<file path="config.mk">
export PLATFORM = ihp-sg13g2
export DESIGN_NAME = spi_txn_sequencer_flat
export DESIGN_NICKNAME = d
export VERILOG_FILES = /design/src/rtl/spi_txn_sequencer_pkg.sv /design/src/rtl/spi_txn_sequencer_if.sv /design/src/rtl/spi_txn_sequencer_clk_div.sv /design/src/rtl/spi_txn_sequencer.sv /design/src/flat_wrapper.sv
export SDC_FILE = /design/constraint.sdc
export NUM_CORES = 1
export LEC_CHECK = 0
export ABC_AREA = 0
export CAP_MARGIN = 20
export CORE_UTILIZATION = 40
export DETAILED_ROUTE_END_ITERATION = 8
export DONT_BUFFER_PORTS = 1
export HOLD_SLACK_MARGIN = 0.15
export PLACE_DENSITY_LB_ADDON = 0.05
export SKIP_LAST_GASP = 1
export SLEW_MARGIN = 5
export SYNTH_ARGS = -nofsm -noshare
export SYNTH_HDL_FRONTEND = slang
export SYNTH_SLANG_ARGS = --single-unit
</file>
<file path="constraint.sdc">
create_clock -name pclk_i -period 1.63 [get_ports pclk_i]
set_clock_uncertainty 0.05 [all_clocks]
set_input_delay 0.163 -clock pclk_i [delete_from_list [all_inputs] [get_ports pclk_i]]
set_output_delay 0.163 -clock pclk_i [all_outputs]
set_load 0.02 [all_outputs]
</file>
<file path="src/rtl/spi_txn_sequencer_pkg.sv">
// Shared definitions for the SPI transaction sequencer: FSM encoding,
// slave-index field geometry and clock-divider defaults.
package spi_txn_sequencer_pkg;

  typedef enum logic [2:0] {
    ST_IDLE,
    ST_LOAD,
    ST_SETUP,
    ST_SHIFT,
    ST_HOLD,
    ST_GAP,
    ST_DONE
  } state_t;

  // Slave index lives in the top SLV_FIELD_W bits of each address byte.
  localparam int SLV_FIELD_W = 2;
  localparam int DEF_CLK_DIV = 4;

  function automatic int cnt_width(input int n);
    return (n > 1) ? $clog2(n) : 1;
  endfunction

endpackage

</file>
<file path="src/rtl/spi_txn_sequencer_if.sv">
// Register-file / SPI-pin bundle of the transaction sequencer.
// The master modport is the sequencer's own view.
interface spi_txn_sequencer_if #(
  parameter int NUM_OF_SLAVES = 3,
  parameter int WIDTH         = 8,
  parameter int MAX_TXNS      = 8
);
  localparam int IDXW = $clog2(MAX_TXNS);

  logic                     start_i;
  logic [IDXW-1:0]          num_txns_i;
  logic [IDXW-1:0]          rd_idx_o;
  logic [WIDTH-1:0]         addr_byte_i;
  logic [WIDTH-1:0]         data_byte_i;
  logic                     rx_we_o;
  logic [IDXW-1:0]          rx_idx_o;
  logic [WIDTH-1:0]         rx_data_o;
  logic                     busy_o;
  logic                     done_o;
  logic                     err_o;
  logic                     sclk;
  logic                     mosi;
  logic                     miso;
  logic [NUM_OF_SLAVES-1:0] ssel;

  modport master (
    input  start_i, num_txns_i, addr_byte_i, data_byte_i, miso,
    output rd_idx_o, rx_we_o, rx_idx_o, rx_data_o, busy_o, done_o, err_o,
           sclk, mosi, ssel
  );

  modport slave (
    output start_i, num_txns_i, addr_byte_i, data_byte_i, miso,
    input  rd_idx_o, rx_we_o, rx_idx_o, rx_data_o, busy_o, done_o, err_o,
           sclk, mosi, ssel
  );

endinterface

</file>
<file path="src/rtl/spi_txn_sequencer_clk_div.sv">
// Loadable half-period down-counter; tick is high in the last cycle of
// every CLK_DIV-cycle period. load restarts a full period next cycle.
module spi_clk_div
  import spi_txn_sequencer_pkg::*;
#(
  parameter int CLK_DIV = DEF_CLK_DIV
) (
  input  logic pclk_i,
  input  logic prst_i,
  input  logic load,
  output logic tick
);
  localparam int             CW     = cnt_width(CLK_DIV);
  localparam logic [CW-1:0]  RELOAD = CW'(CLK_DIV - 1);

  logic [CW-1:0] cnt_q;

  always_ff @(posedge pclk_i or posedge prst_i) begin
    if (prst_i) begin
      cnt_q <= '0;
    end else if (load || (cnt_q == '0)) begin
      cnt_q <= RELOAD;
    end else begin
      cnt_q <= cnt_q - CW'(1);
    end
  end

  assign tick = (cnt_q == '0);

endmodule

</file>
<file path="src/rtl/spi_txn_sequencer.sv">
// SPI mode-3 master walking the register-file transaction list: address
// byte then data byte per entry, data-phase miso byte returned for write-back.
module spi_txn_sequencer
  import spi_txn_sequencer_pkg::*;
#(
  parameter int NUM_OF_SLAVES = 3,
  parameter int WIDTH         = 8,
  parameter int MAX_TXNS      = 8,
  parameter int CLK_DIV       = DEF_CLK_DIV
) (
  input  logic                 pclk_i,
  input  logic                 prst_i,
  spi_txn_sequencer_if.master  bus
);
  localparam int IDXW = $clog2(MAX_TXNS);
  localparam int SRW  = 2 * WIDTH;
  localparam int BCW  = $clog2(SRW);
  localparam int SLVW = SLV_FIELD_W;

  state_t                   state_q, state_d;
  logic [IDXW-1:0]          idx_q, idx_d;
  logic [IDXW-1:0]          count_q, count_d;
  logic [SRW-1:0]           sr_q, sr_d;
  logic [WIDTH-1:0]         rx_sh_q, rx_sh_d;
  logic [BCW-1:0]           bit_q, bit_d;
  logic                     phase_q, phase_d;
  logic [SLVW-1:0]          slv_q, slv_d;
  logic                     err_q, err_d;
  logic                     rx_we_q, rx_we_d;
  logic [IDXW-1:0]          rx_idx_q, rx_idx_d;
  logic [WIDTH-1:0]         rx_data_q, rx_data_d;
  logic                     sclk_q, sclk_d;
  logic                     mosi_q, mosi_d;
  logic [NUM_OF_SLAVES-1:0] ssel_q, ssel_d;
  logic                     busy_q, busy_d;
  logic                     done_q, done_d;
  logic                     sel_active_d;
  logic [SLVW-1:0]          slv_addr;
  logic                     tick;

  assign slv_addr = bus.addr_byte_i[WIDTH-1 -: SLVW];

  spi_clk_div #(.CLK_DIV(CLK_DIV)) u_clk_div (
    .pclk_i (pclk_i),
    .prst_i (prst_i),
    .load   (state_q == ST_LOAD),
    .tick   (tick)
  );

  always_comb begin
    state_d   = state_q;
    idx_d     = idx_q;
    count_d   = count_q;
    sr_d      = sr_q;
    rx_sh_d   = rx_sh_q;
    bit_d     = bit_q;
    phase_d   = phase_q;
    slv_d     = slv_q;
    err_d     = err_q;
    rx_we_d   = 1'b0;
    rx_idx_d  = rx_idx_q;
    rx_data_d = rx_data_q;

    case (state_q)
      ST_IDLE: begin
        if (bus.start_i) begin
          count_d = bus.num_txns_i;
          idx_d   = '0;
          err_d   = 1'b0;
          state_d = ST_LOAD;
        end
      end
      ST_LOAD: begin
        sr_d    = {bus.addr_byte_i, bus.data_byte_i};
        slv_d   = slv_addr;
        rx_sh_d = '0;
        bit_d   = '0;
        phase_d = 1'b0;
        if (int'(slv_addr) >= NUM_OF_SLAVES) begin
          err_d   = 1'b1;
          state_d = ST_GAP;
        end else begin
          state_d = ST_SETUP;
        end
      end
      ST_SETUP: begin
        if (tick) state_d = ST_SHIFT;
      end
      // phase_q=0 is the sclk-low half; its end is the rising sclk edge.
      ST_SHIFT: begin
        if (tick) begin
          if (!phase_q) begin
            phase_d = 1'b1;
            if (bit_q >= BCW'(WIDTH)) rx_sh_d = {rx_sh_q[WIDTH-2:0], bus.miso};
          end else if (bit_q == BCW'(SRW - 1)) begin
            state_d = ST_HOLD;
          end else begin
            phase_d = 1'b0;
            bit_d   = bit_q + BCW'(1);
            sr_d    = {sr_q[SRW-2:0], 1'b1};
          end
        end
      end
      ST_HOLD: begin
        if (tick) begin
          rx_we_d   = 1'b1;
          rx_idx_d  = idx_q;
          rx_data_d = rx_sh_q;
          state_d   = ST_GAP;
        end
      end
      ST_GAP: begin
        if (tick) begin
          if (idx_q == count_q) begin
            state_d = ST_DONE;
          end else begin
            idx_d   = idx_q + IDXW'(1);
            state_d = ST_LOAD;
          end
        end
      end
      ST_DONE: state_d = ST_IDLE;
      default: state_d = ST_IDLE;
    endcase

    // Pin and status values are derived from the next state so they leave flops.
    sel_active_d = (state_d == ST_SETUP) || (state_d == ST_SHIFT) || (state_d == ST_HOLD);
    sclk_d       = !((state_d == ST_SHIFT) && !phase_d);
    mosi_d       = sel_active_d ? sr_d[SRW-1] : 1'b1;
    for (int i = 0; i < NUM_OF_SLAVES; i++) begin
      ssel_d[i] = sel_active_d && (slv_d == SLVW'(i));
    end
    busy_d = (state_d != ST_IDLE) && (state_d != ST_DONE);
    done_d = (state_d == ST_DONE);
  end

  always_ff @(posedge pclk_i or posedge prst_i) begin
    if (prst_i) begin
      state_q   <= ST_IDLE;
      idx_q     <= '0;
      count_q   <= '0;
      sr_q      <= '1;
      rx_sh_q   <= '0;
      bit_q     <= '0;
      phase_q   <= 1'b0;
      slv_q     <= '0;
      err_q     <= 1'b0;
      rx_we_q   <= 1'b0;
      rx_idx_q  <= '0;
      rx_data_q <= '0;
      sclk_q    <= 1'b1;
      mosi_q    <= 1'b1;
      ssel_q    <= '0;
      busy_q    <= 1'b0;
      done_q    <= 1'b0;
    end else begin
      state_q   <= state_d;
      idx_q     <= idx_d;
      count_q   <= count_d;
      sr_q      <= sr_d;
      rx_sh_q   <= rx_sh_d;
      bit_q     <= bit_d;
      phase_q   <= phase_d;
      slv_q     <= slv_d;
      err_q     <= err_d;
      rx_we_q   <= rx_we_d;
      rx_idx_q  <= rx_idx_d;
      rx_data_q <= rx_data_d;
      sclk_q    <= sclk_d;
      mosi_q    <= mosi_d;
      ssel_q    <= ssel_d;
      busy_q    <= busy_d;
      done_q    <= done_d;
    end
  end

  assign bus.rd_idx_o  = idx_q;
  assign bus.rx_we_o   = rx_we_q;
  assign bus.rx_idx_o  = rx_idx_q;
  assign bus.rx_data_o = rx_data_q;
  assign bus.busy_o    = busy_q;
  assign bus.done_o    = done_q;
  assign bus.err_o     = err_q;
  assign bus.sclk      = sclk_q;
  assign bus.mosi      = mosi_q;
  assign bus.ssel      = ssel_q;

endmodule

</file>
<file path="src/flat_wrapper.sv">
// flat-port wrapper written by rule: the top's interface ports become plain ports
module spi_txn_sequencer_flat import spi_txn_sequencer_pkg::*;
#(
  parameter int NUM_OF_SLAVES = 3,
  parameter int WIDTH         = 8,
  parameter int MAX_TXNS      = 8,
  parameter int CLK_DIV       = DEF_CLK_DIV
)
  (pclk_i, prst_i, bus_start_i, bus_num_txns_i, bus_addr_byte_i, bus_data_byte_i, bus_miso, bus_rd_idx_o, bus_rx_we_o, bus_rx_idx_o, bus_rx_data_o, bus_busy_o, bus_done_o, bus_err_o, bus_sclk, bus_mosi, bus_ssel);
  spi_txn_sequencer_if #(.NUM_OF_SLAVES(NUM_OF_SLAVES), .WIDTH(WIDTH), .MAX_TXNS(MAX_TXNS)) bus_i ();
  input  logic pclk_i;
  input  logic prst_i;
  input wire logic [$bits(bus_i.start_i)-1:0] bus_start_i;
  input wire logic [$bits(bus_i.num_txns_i)-1:0] bus_num_txns_i;
  input wire logic [$bits(bus_i.addr_byte_i)-1:0] bus_addr_byte_i;
  input wire logic [$bits(bus_i.data_byte_i)-1:0] bus_data_byte_i;
  input wire logic [$bits(bus_i.miso)-1:0] bus_miso;
  output wire logic [$bits(bus_i.rd_idx_o)-1:0] bus_rd_idx_o;
  output wire logic [$bits(bus_i.rx_we_o)-1:0] bus_rx_we_o;
  output wire logic [$bits(bus_i.rx_idx_o)-1:0] bus_rx_idx_o;
  output wire logic [$bits(bus_i.rx_data_o)-1:0] bus_rx_data_o;
  output wire logic [$bits(bus_i.busy_o)-1:0] bus_busy_o;
  output wire logic [$bits(bus_i.done_o)-1:0] bus_done_o;
  output wire logic [$bits(bus_i.err_o)-1:0] bus_err_o;
  output wire logic [$bits(bus_i.sclk)-1:0] bus_sclk;
  output wire logic [$bits(bus_i.mosi)-1:0] bus_mosi;
  output wire logic [$bits(bus_i.ssel)-1:0] bus_ssel;
  assign bus_i.start_i = bus_start_i;
  assign bus_i.num_txns_i = bus_num_txns_i;
  assign bus_i.addr_byte_i = bus_addr_byte_i;
  assign bus_i.data_byte_i = bus_data_byte_i;
  assign bus_i.miso = bus_miso;
  assign bus_rd_idx_o = bus_i.rd_idx_o;
  assign bus_rx_we_o = bus_i.rx_we_o;
  assign bus_rx_idx_o = bus_i.rx_idx_o;
  assign bus_rx_data_o = bus_i.rx_data_o;
  assign bus_busy_o = bus_i.busy_o;
  assign bus_done_o = bus_i.done_o;
  assign bus_err_o = bus_i.err_o;
  assign bus_sclk = bus_i.sclk;
  assign bus_mosi = bus_i.mosi;
  assign bus_ssel = bus_i.ssel;
  spi_txn_sequencer #(.NUM_OF_SLAVES(NUM_OF_SLAVES), .WIDTH(WIDTH), .MAX_TXNS(MAX_TXNS), .CLK_DIV(CLK_DIV)) u_core (.pclk_i(pclk_i), .prst_i(prst_i), .bus(bus_i));
endmodule
</file>
==> reports/qor.csv, run 1 <==
stage,metric,value,unit
timing,fin worst setup slack,0.1723,ns
setup_path,crit path DAT,1.62,ns
yosys,"Avg Cell Area, Syn",19.53,sq um
setup_path,Worst setup SP type,register,
power_and_ir_drop,P per Cell Area,848.9,nW/um^2
setup_path,CP Class,reg -> reg,
outcome,status,"finished, violations left",
setup_path,Crit-path slowest cell,dlygate4sd3_1,
die,full die area,21550,sq um
grt,first-pass GRT wire length,13950,um
setup_path,Reg2Reg Depth,4,
clock_network,Post-CTS Setup Bufs,0,
timing,RSZ-0062 raised after global routing,no,
setup_path,worst-path fanout max,8,
clock_network,H-Tree Depth,4,
clock_network,CTS tree,built,
outcome,failing checks,fanout limit,
clock_network,Max Root-Sink Buffers,2,
drt,WL final,8580,um
grt,largest net degree at the start of global routing,17,
placed_design,pre-CTS WS,0.2832,ns
power_and_ir_drop,Static Leak,430.9,nW
yosys,Mapped Cells,256,
die,standard-cell rows,29,
timing,Final period util,0.8943,
yosys,syn_nets,279,
timing,max-fanout violation count,1,
drt,Via-to-Cell Ratio,6.244,
clock_network,Post-CTS Hold Buffers,25,
die,Starting Density,0.4095,
die,TAP cells,0,
grt,number of antenna violations at the first check in global routing,0,
yosys,post-synthesis sequential area ratio,0.6077,
timing,Slew Limit Fails,0,
timing,Final Hold Viols,0,
placed_design,DP Wirelength,6487,um
grt,Congestion Overflow GR,0,
die,Core Footprint,12210,sq um
placed_design,Area after DPL,5091,sq um
drt,initial detailed-routing violation count,86,
setup_path,Crit. End Element,register,
cells_and_area,area delta synth->final,18.08,%
clock_network,cts repair resizes,0,
cells_and_area,final instance area,5902,sq um
clock_network,clk sink count,62,
flow_run,Max-cap violations,0,
timing,Tmin final,1.458,ns
yosys,Syn Std Cell Area,4999,sq um
clock_network,clock-pin slew on the worst setup and hold paths,0.03,ns
clock_network,insertion delay to the later sink of the worst-skew pair,0.33,ns
placed_design,port bufs,0,
clock_network,TritonCTS buffer count,17,
die,IO Count,46,
cells_and_area,number of fill cells in the layout,698,
die,Die X,146.8,um
setup_path,Worst Path Required,1.80,ns
grt,All-Layer GR Usage,0.05908,
die,die height,146.8,um
setup_path,largest stage delay on the critical path,0.38,ns
cells_and_area,final net count,339,
setup_path,"Critical Path, Cell by Cell","nor2_1, nand3b_1, mux2_1, dlygate4sd3_1",
cells_and_area,share of post-route cells with drive strength above 1,0.08861,
drt,Routed Antenna Nets,0,
yosys,Yosys reg bits,62,
drt,DRC Markers,0,
grt,vias in the first global route,2100,
timing,Max Freq,686.0,MHz
timing,Final setup viols,0,
yosys,Synth Warn #,1,
hold_path,hold path depth,4,
power_and_ir_drop,VDD IR max,0.007094,V
timing,Relative slew margins,0.8324,
cells_and_area,"commonest cells after routing, fill and taps aside","dfrbpq_1 (62), nand2_1 (30), o21ai_1 (27)",
hold_path,HP Class,in -> reg,
clock_network,clk root buf,buf_4,
drt,routed vias,1973,
drt,drt first pass iters,4,
drt,wire per inst,27.15,um
placed_design,global placement routability congestion,0.4662,
yosys,unique cell type count in the Yosys netlist,30,
cells_and_area,"commonest non-fill, non-tap cell in the layout",dfrbpq_1,
timing,Fin Setup TNS,0,ns
cells_and_area,Ant. Diodes,0,
timing,Slew @ Worst Pin,0.4202,ns
stage by stage:
stage	cells	hold WS, ns	power (mW)	util
floorplan	256	0.1919	3.598	-
global placement	272	0.1932	3.801	0.4171
detailed placement	272	0.1947	3.801	0.4171
CTS	316	0.1506	5.050	0.4835
global route	316	0.1587	5.269	0.4835
finish	316	0.1552	5.010	0.4835
final timing paths:
kind / slack (ns) / to / from
max: 0.17 / u_core.count_q[0] / u_core.state_q[2]
min: 0.16 / u_core.bus.rd_idx_o[0] / bus_start_i
max reg2reg: 0.17 / u_core.count_q[0] / u_core.state_q[2]
min reg2reg: 0.24 / u_core.sr_q[14] / u_core.sr_q[14]
max in group asynchronous: 0.66 / u_core.u_clk_div.cnt_q[1] / prst_i
min in group asynchronous: 0.48 / u_core.rx_sh_q[7] / prst_i
routing by layer:
metal | track usage | part of all wire | wire length [um] | vias to the layer above
Metal5 | 0 | 0 | 0 | -
Metal4 | 0 | 0.0057 | 49 | 0
Metal3 | 0.09313 | 0.46 | 3926 | 15
Metal2 | 0.1499 | 0.54 | 4604 | 896
Metal1 | - | - | - | 1062
worst max-delay path, delay by kind of cell (launching register included):
kind                   cells  cell delay, ns
muxes                      1            0.19
DFF                        1            0.25
buffers and inverters      1            0.38
and+or+nand+nor            2            0.48
registers in the layout, summed over array words and instances, names as in the netlist, 2 cells and up:
name	count
u_core.bit_q	4
u_core.bus.rd_idx_o	3
u_core.bus.rx_data_o	8
u_core.bus.rx_idx_o	3
u_core.bus.ssel	3
u_core.count_q	3
u_core.rx_sh_q	8
u_core.slv_q	2
u_core.sr_q	16
u_core.state_q	3
u_core.u_clk_div.cnt_q	2
layout make-up:
class                   count  area (sq um)  area share
flip-flops and latches     62          3037      0.5146
multi-input cells         165          1724      0.2920
repair buffers             53         645.9      0.1094
clock buffers              17         391.9     0.06640
inverters                  17         92.53     0.01568
clock inverters             2         10.89    0.001844
logic make-up (layout without fill, tap and decap cells):
kind of cell / count (synthesis) / after routing / synth area share
and+or+nand+nor: 87 / 87 / 0.1583
DFF: 62 / 62 / 0.6077
AOI/OAI and AO/OA: 55 / 55 / 0.1073
buffers and inverters: 29 / 89 / 0.04756
muxes: 17 / 17 / 0.06171
xor gates and xnor gates: 6 / 6 / 0.01743
cells in the mapped netlist:
master | instances | area [sq um]
a21o_1 | 1 | 12.70
a21oi_1 | 8 | 72.58
a22oi_1 | 19 | 206.1
and2_1 | 8 | 72.58
buf_1 | 2 | 14.52
buf_2 | 6 | 54.43
buf_4 | 2 | 29.03
buf_8 | 2 | 47.17
dfrbpq_1 | 62 | 3037
inv_1 | 17 | 92.53
mux2_1 | 17 | 308.4
nand2_1 | 30 | 217.7
nand2_2 | 2 | 21.77
nand2b_1 | 2 | 18.14
nand3_1 | 2 | 18.14
nand3b_1 | 2 | 25.40
nand4_1 | 5 | 54.43
nor2_1 | 14 | 101.6
nor2_2 | 1 | 10.89
nor2b_1 | 4 | 36.29
nor2b_2 | 1 | 12.70
nor3_1 | 6 | 54.43
nor3_2 | 1 | 16.33
nor4_1 | 4 | 43.55
nor4_2 | 3 | 65.32
o21ai_1 | 27 | 244.9
or2_1 | 1 | 9.072
or3_1 | 1 | 12.70
xnor2_1 | 2 | 29.03
xor2_1 | 4 | 58.06
power by group:
group          total (mW)  internal, mW  switching, mW
clock network        1.15         0.741          0.411
registers            2.88          2.66          0.218
logic               0.982         0.434          0.548
(Power assumes the default switching activity.)
==> run 2: changes to the inputs <==
CELL_PAD_IN_SITES_DETAIL_PLACEMENT = 0   (was not set)
CELL_PAD_IN_SITES_GLOBAL_PLACEMENT = 2   (was not set)
==> reports/qor.csv, run 2 (same netlist as run 1, synthesis figures left out) <==
stage,metric,value,unit,change
setup_path,largest stage delay on the critical path,0.38,ns,about the same
setup_path,"setup slack, reg-to-reg",0.13,ns,was 0.17 ns
setup_path,worst reg2reg startpoint,u_core.state_q[0],,was u_core.state_q[2]
drt,routed vias,1979,,was 1973
cells_and_area,share of post-route cells with drive strength above 1,0.09091,,was 0.08861
drt,Metal3 WL,4035,um,was 3926 um
power_and_ir_drop,Static Leak,434.4,nW,was 430.9 nW
flow_run,Max-cap violations,0,,unchanged
timing,Final Hold Viols,0,,unchanged
die,IO Count,46,,unchanged
placed_design,DP Wirelength,6315,um,was 6487 um
timing,Max Freq,665.0,MHz,was 686.0 MHz
grt,All-Layer GR Usage,0.06052,,was 0.05908
timing,Slew Limit Fails,0,,unchanged
clock_network,insertion delay to the later sink of the worst-skew pair,0.33,ns,about the same
die,TAP cells,0,,unchanged
placed_design,global placement routability congestion,0.4576,,was 0.4662
cells_and_area,max reg flops,16,,unchanged
cells_and_area,Ant. Diodes,0,,unchanged
power_and_ir_drop,P per Cell Area,849.7,nW/um^2,was 848.9 nW/um^2
die,Core Footprint,12210,sq um,unchanged
cells_and_area,"commonest cells after routing, fill and taps aside","dfrbpq_1 (62), nand2_1 (30), o21ai_1 (27), buf_1 (27), dlygate4sd3_1 (25)",,"was dfrbpq_1 (62), nand2_1 (30), o21ai_1 (27)"
drt,Routed Antenna Nets,0,,unchanged
placed_design,port bufs,0,,unchanged
outcome,status,"finished, violations left",,unchanged
die,standard-cell rows,29,,unchanged
timing,Tmin final,1.504,ns,was 1.458 ns
setup_path,Worst setup SP type,register,,unchanged
setup_path,Crit. End Element,register,,unchanged
clock_network,H-Tree Depth,4,,unchanged
power_and_ir_drop,VDD IR max,0.007735,V,was 0.007094 V
grt,largest net degree at the start of global routing,17,,unchanged
timing,Final period util,0.9226,,was 0.8943
setup_path,crit path DAT,1.67,ns,was 1.62 ns
clock_network,CTS tree,built,,unchanged
timing,fin worst setup slack,0.1262,ns,was 0.1723 ns
drt,Via-to-Cell Ratio,6.204,,was 6.244
drt,DRC Markers,0,,unchanged
cells_and_area,"commonest non-fill, non-tap cell in the layout",dfrbpq_1,,unchanged
grt,number of antenna violations at the first check in global routing,0,,unchanged
clock_network,clock-pin slew on the worst setup and hold paths,0.03,ns,about the same
hold_path,Hold Startpoint,bus_start_i,,unchanged
hold_path,HP Class,in -> reg,,unchanged
clock_network,clk sink count,62,,unchanged
outcome,failing checks,fanout limit,,unchanged
setup_path,CP startpoint,u_core.state_q[0],,was u_core.state_q[2]
drt,Metal4 WL,81,um,was 49 um
cells_and_area,area delta synth->final,18.19,%,was 18.08%
cells_and_area,final instance area,5908,sq um,was 5902 sq um
timing,Relative slew margins,0.8459,,was 0.8324
drt,Metal2 WL,4382,um,was 4604 um
grt,first-pass GRT wire length,14310,um,was 13950 um
setup_path,Crit-path slowest cell,dlygate4sd3_1,,unchanged
die,die height,146.8,um,unchanged
placed_design,pre-CTS WS,0.3132,ns,was 0.2832 ns
setup_path,worst-path fanout max,7,,was 8
setup_path,Worst Path Required,1.79,ns,was 1.80 ns
die,Die X,146.8,um,unchanged
timing,Slew @ Worst Pin,0.3864,ns,was 0.4202 ns
setup_path,"Critical Path, Cell by Cell","buf_2, buf_1, nand3b_1, mux2_1, dlygate4sd3_1",,"was nor2_1, nand3b_1, mux2_1, dlygate4sd3_1"
timing,RSZ-0062 raised after global routing,no,,unchanged
clock_network,TritonCTS buffer count,17,,unchanged
cells_and_area,largest reg by FF count,u_core.sr_q,,unchanged
power_and_ir_drop,total power,5.020,mW,was 5.010 mW
drt,WL final,8499,um,was 8580 um
cells_and_area,number of fill cells in the layout,697,,was 698
timing,Fin Setup TNS,0,ns,unchanged
grt,vias in the first global route,2192,,was 2100
grt,Congestion Overflow GR,0,,unchanged
timing,max-fanout violation count,1,,unchanged
clock_network,clk root buf,buf_4,,unchanged
drt,drt first pass iters,4,,unchanged
setup_path,CP Class,reg -> reg,,unchanged
cells_and_area,final net count,342,,was 339
clock_network,Max Root-Sink Buffers,2,,unchanged
placed_design,Area after DPL,5066,sq um,was 5091 sq um
die,full die area,21550,sq um,unchanged
drt,initial detailed-routing violation count,106,,was 86
drt,wire per inst,26.64,um,was 27.15 um
die,Starting Density,0.4095,,unchanged
timing,Final setup viols,0,,unchanged
==> run 2: cell types whose count changed in the layout (fill, tap and decap cells not counted), sizes merged <==
| cell | change |
|---|---|
| buf | +3 |
==> run 2: path summary, 6_finish.rpt <==
kind,end,depth (start not counted)
worst min register to register,u_core.sr_q[3],2
max in group asynchronous,u_core.sr_q[8],4
worst min-delay path,u_core.bus.rd_idx_o[0],4
worst max-delay path,u_core.count_q[1],5
worst max register to register,u_core.count_q[1],5
min in group asynchronous,u_core.phase_q,2
==> run 2: metrics by stage <==
stage          utilization  hold WS, ns  instances
2_1_floorplan            -       0.1919        256
3_3_place_gp        0.4150       0.1936        271
3_5_place_dp        0.4150       0.1945        271
4_1_cts             0.4814       0.1668        315
5_1_grt             0.4839       0.1699        319
6_report            0.4839       0.1742        319
==> run 2: metal layers <==
metal / vias to the layer above / global-route usage / part of all wire
Metal5: - / 0 / 0
Metal4: 0 / 0 / 0.0095
Metal3: 17 / 0.09964 / 0.47
Metal2: 895 / 0.1480 / 0.52
Metal1: 1067 / - / -
==> run 2: power breakdown <==
| group | switching, mW | internal (mW) |
|---|---|---|
| clock network | 0.419 | 0.742 |
| logic | 0.542 | 0.441 |
| registers | 0.218 | 2.66 |
==> run 2: worst max-delay path, delay by kind of cell, from the launching register on <==
family,cells,cell delay (ns)
mux,1,0.19
flops,1,0.23
buf+inv,3,0.64
simple gates,1,0.29
==> run 2: timing repair <==
action                                  4_1_cts  5_1_grt
hold endpoints to repair                     34        0
gates resized for setup                       0        1
endpoints found under the setup margin        0        3
setup buffers                                 0        4
hold buffers                                 25        0
==> run 2: area by class of cell <==
cell class | count | area, sq um | area share
sequential | 62 | 3037 | 0.5141
multi-input combinational | 165 | 1724 | 0.2918
timing repair buffer | 56 | 651.4 | 0.1103
clock buffer | 17 | 391.9 | 0.06634
inverter | 17 | 92.53 | 0.01566
clock inverter | 2 | 10.89 | 0.001843
==> run 3: changes to the inputs <==
CORE_UTILIZATION = 35   (was 40)
==> reports/qor.csv, run 3 (same netlist as run 1, synthesis figures left out) <==
stage,metric,value,unit,change
outcome,status,"finished, violations left",,unchanged
outcome,failing checks,fanout limit,,unchanged
timing,Relative slew margins,0.8608,,was 0.8459
grt,Congestion Overflow GR,0,,unchanged
clock_network,clock-pin slew on the worst setup and hold paths,0.03,ns,about the same
power_and_ir_drop,Static Leak,536.1,nW,was 434.4 nW
hold_path,hold path depth,4,,unchanged
setup_path,worst reg2reg path endpoint,u_core.count_q[1],,unchanged
setup_path,worst reg2reg startpoint,u_core.state_q[2],,was u_core.state_q[0]
clock_network,CTS tree,built,,unchanged
hold_path,WHS Endpoint,u_core.state_q[0],,was u_core.bus.rd_idx_o[0]
cells_and_area,final cell count without fillers,318,,was 319
timing,Tmin final,1.501,ns,was 1.504 ns
power_and_ir_drop,VDD IR max,0.01248,V,was 0.007735 V
drt,wire per inst,27.90,um,was 26.64 um
timing,Fin Setup TNS,0,ns,unchanged
drt,Routed Antenna Nets,0,,unchanged
die,TAP cells,0,,unchanged
grt,largest net degree at the start of global routing,17,,unchanged
drt,DRC Markers,0,,unchanged
drt,drt first pass iters,4,,unchanged
cells_and_area,area delta synth->final,17.86,%,was 18.19%
timing,Final setup viols,0,,unchanged
cells_and_area,Ant. Diodes,0,,unchanged
clock_network,insertion delay to the later sink of the worst-skew pair,0.33,ns,about the same
placed_design,placed cells,274,,was 271
cells_and_area,"commonest cells after routing, fill and taps aside","dfrbpq_1 (62), nand2_1 (30), buf_1 (28)",,"was dfrbpq_1 (62), nand2_1 (30), o21ai_1 (27), buf_1 (27), dlygate4sd3_1 (25)"
drt,WL final,8871,um,was 8499 um
setup_path,"setup slack, reg-to-reg",0.13,ns,about the same
power_and_ir_drop,P per Cell Area,851.9,nW/um^2,was 849.7 nW/um^2
die,IO Count,46,,unchanged
die,full die area,23870,sq um,was 21550 sq um
cells_and_area,"commonest non-fill, non-tap cell in the layout",dfrbpq_1,,unchanged
cells_and_area,max reg flops,16,,unchanged
grt,vias in the first global route,2169,,was 2192
timing,Slew @ Worst Pin,0.3490,ns,was 0.3864 ns
clock_network,Post-CTS Setup Bufs,0,,unchanged
clock_network,Max Root-Sink Buffers,2,,unchanged
timing,Final period util,0.9207,,was 0.9226
clock_network,clk sink count,62,,unchanged
drt,highest metal used,Metal5,,was Metal4
clock_network,TritonCTS buffer count,17,,unchanged
drt,initial detailed-routing violation count,78,,was 106
setup_path,CP Class,reg -> reg,,unchanged
grt,first-pass GRT wire length,14460,um,was 14310 um
grt,All-Layer GR Usage,0.05478,,was 0.06052
setup_path,Worst setup SP type,register,,unchanged
hold_path,HP Class,in -> reg,,unchanged
timing,Final Hold Viols,0,,unchanged
grt,number of antenna violations at the first check in global routing,0,,unchanged
cells_and_area,share of post-route cells with drive strength above 1,0.08491,,was 0.09091
drt,Metal2 WL,4956,um,was 4382 um
setup_path,Reg2Reg Depth,4,,was 5
clock_network,clk root buf,buf_4,,unchanged
placed_design,global placement routability congestion,0.4568,,was 0.4576
placed_design,DP Wirelength,6670,um,was 6315 um
timing,Max Freq,666.4,MHz,was 665.0 MHz
timing,RSZ-0062 raised after global routing,no,,unchanged
placed_design,port bufs,0,,unchanged
drt,Via-to-Cell Ratio,6.110,,was 6.204
drt,Metal4 WL,107,um,was 81 um
die,Die X,154.5,um,was 146.8 um
setup_path,worst-path fanout max,8,,was 7
setup_path,Worst Path Required,1.79,ns,about the same
setup_path,Crit. End Element,register,,unchanged
hold_path,Hold Startpoint,bus_start_i,,unchanged
timing,max-fanout violation count,1,,unchanged
die,Core Footprint,13950,sq um,was 12210 sq um
die,die height,154.5,um,was 146.8 um
cells_and_area,final net count,341,,was 342
timing,Slew Limit Fails,0,,unchanged
die,standard-cell rows,31,,was 29
cells_and_area,largest reg by FF count,u_core.sr_q,,unchanged
die,Starting Density,0.3584,,was 0.4095
drt,routed vias,1943,,was 1979
setup_path,crit path DAT,1.66,ns,was 1.67 ns
clock_network,H-Tree Depth,4,,unchanged
drt,Metal3 WL,3791,um,was 4035 um
flow_run,Max-cap violations,0,,unchanged
## run 3: area by class of cell
cell class,count,area [sq um]
inverters,17,92.53
clock buffers,17,391.9
multi-input cells,165,1724
flip-flops and latches,62,3037
fillers,858,8058
clock inverters,2,10.89
repair buffers,55,635.0
## run 3: power breakdown
group          total (mW)  switching, mW  internal [mW]
clock                1.16          0.421          0.741
sequential           2.86          0.198           2.66
combinational        1.00          0.564          0.436
## run 3: through the flow
stage	power (mW)	instance area [sq um]	hold slack [ns]	setup slack [ns]	util
floorplan	3.598	4999	0.1919	0.1216	-
global placement	3.814	5080	0.1943	0.2594	0.3642
detailed placement	3.813	5080	0.1970	0.2538	0.3642
CTS	5.077	5891	0.1595	0.1381	0.4223
global route	5.309	5891	0.1776	0.04480	0.4223
finish	5.019	5891	0.1608	0.1293	0.4223
## run 3: routing by layer
layer	GRT usage	vias up
Metal1	-	1060
Metal2	0.1446	862
Metal3	0.08186	19
Metal4	0	2
Metal5	0	-
## run 3: what timing repair did
item                      CTS  global route
resized for setup           0             0
hold endpoints to repair   35             0
hold buffers               25             0
## run 3: worst max path at each step
stage                                   end         startpoint  slack (ns)
after floorplan             u_core.bit_q[0]             prst_i        0.12
after global placement       u_core.sr_q[2]  u_core.state_q[2]        0.26
after detailed placement     u_core.sr_q[2]  u_core.state_q[2]        0.25
after CTS                 u_core.count_q[1]  u_core.state_q[2]        0.14
after global routing      u_core.count_q[0]  u_core.state_q[2]        0.04
final                     u_core.count_q[1]  u_core.state_q[2]        0.13
## run 3: critical path: stages, from the launching register on
cell and delay [ns]:
dfrbpq_1 0.25, nor2_1 0.19, nand3b_1 0.31, mux2_1 0.20, dlygate4sd3_1 0.38
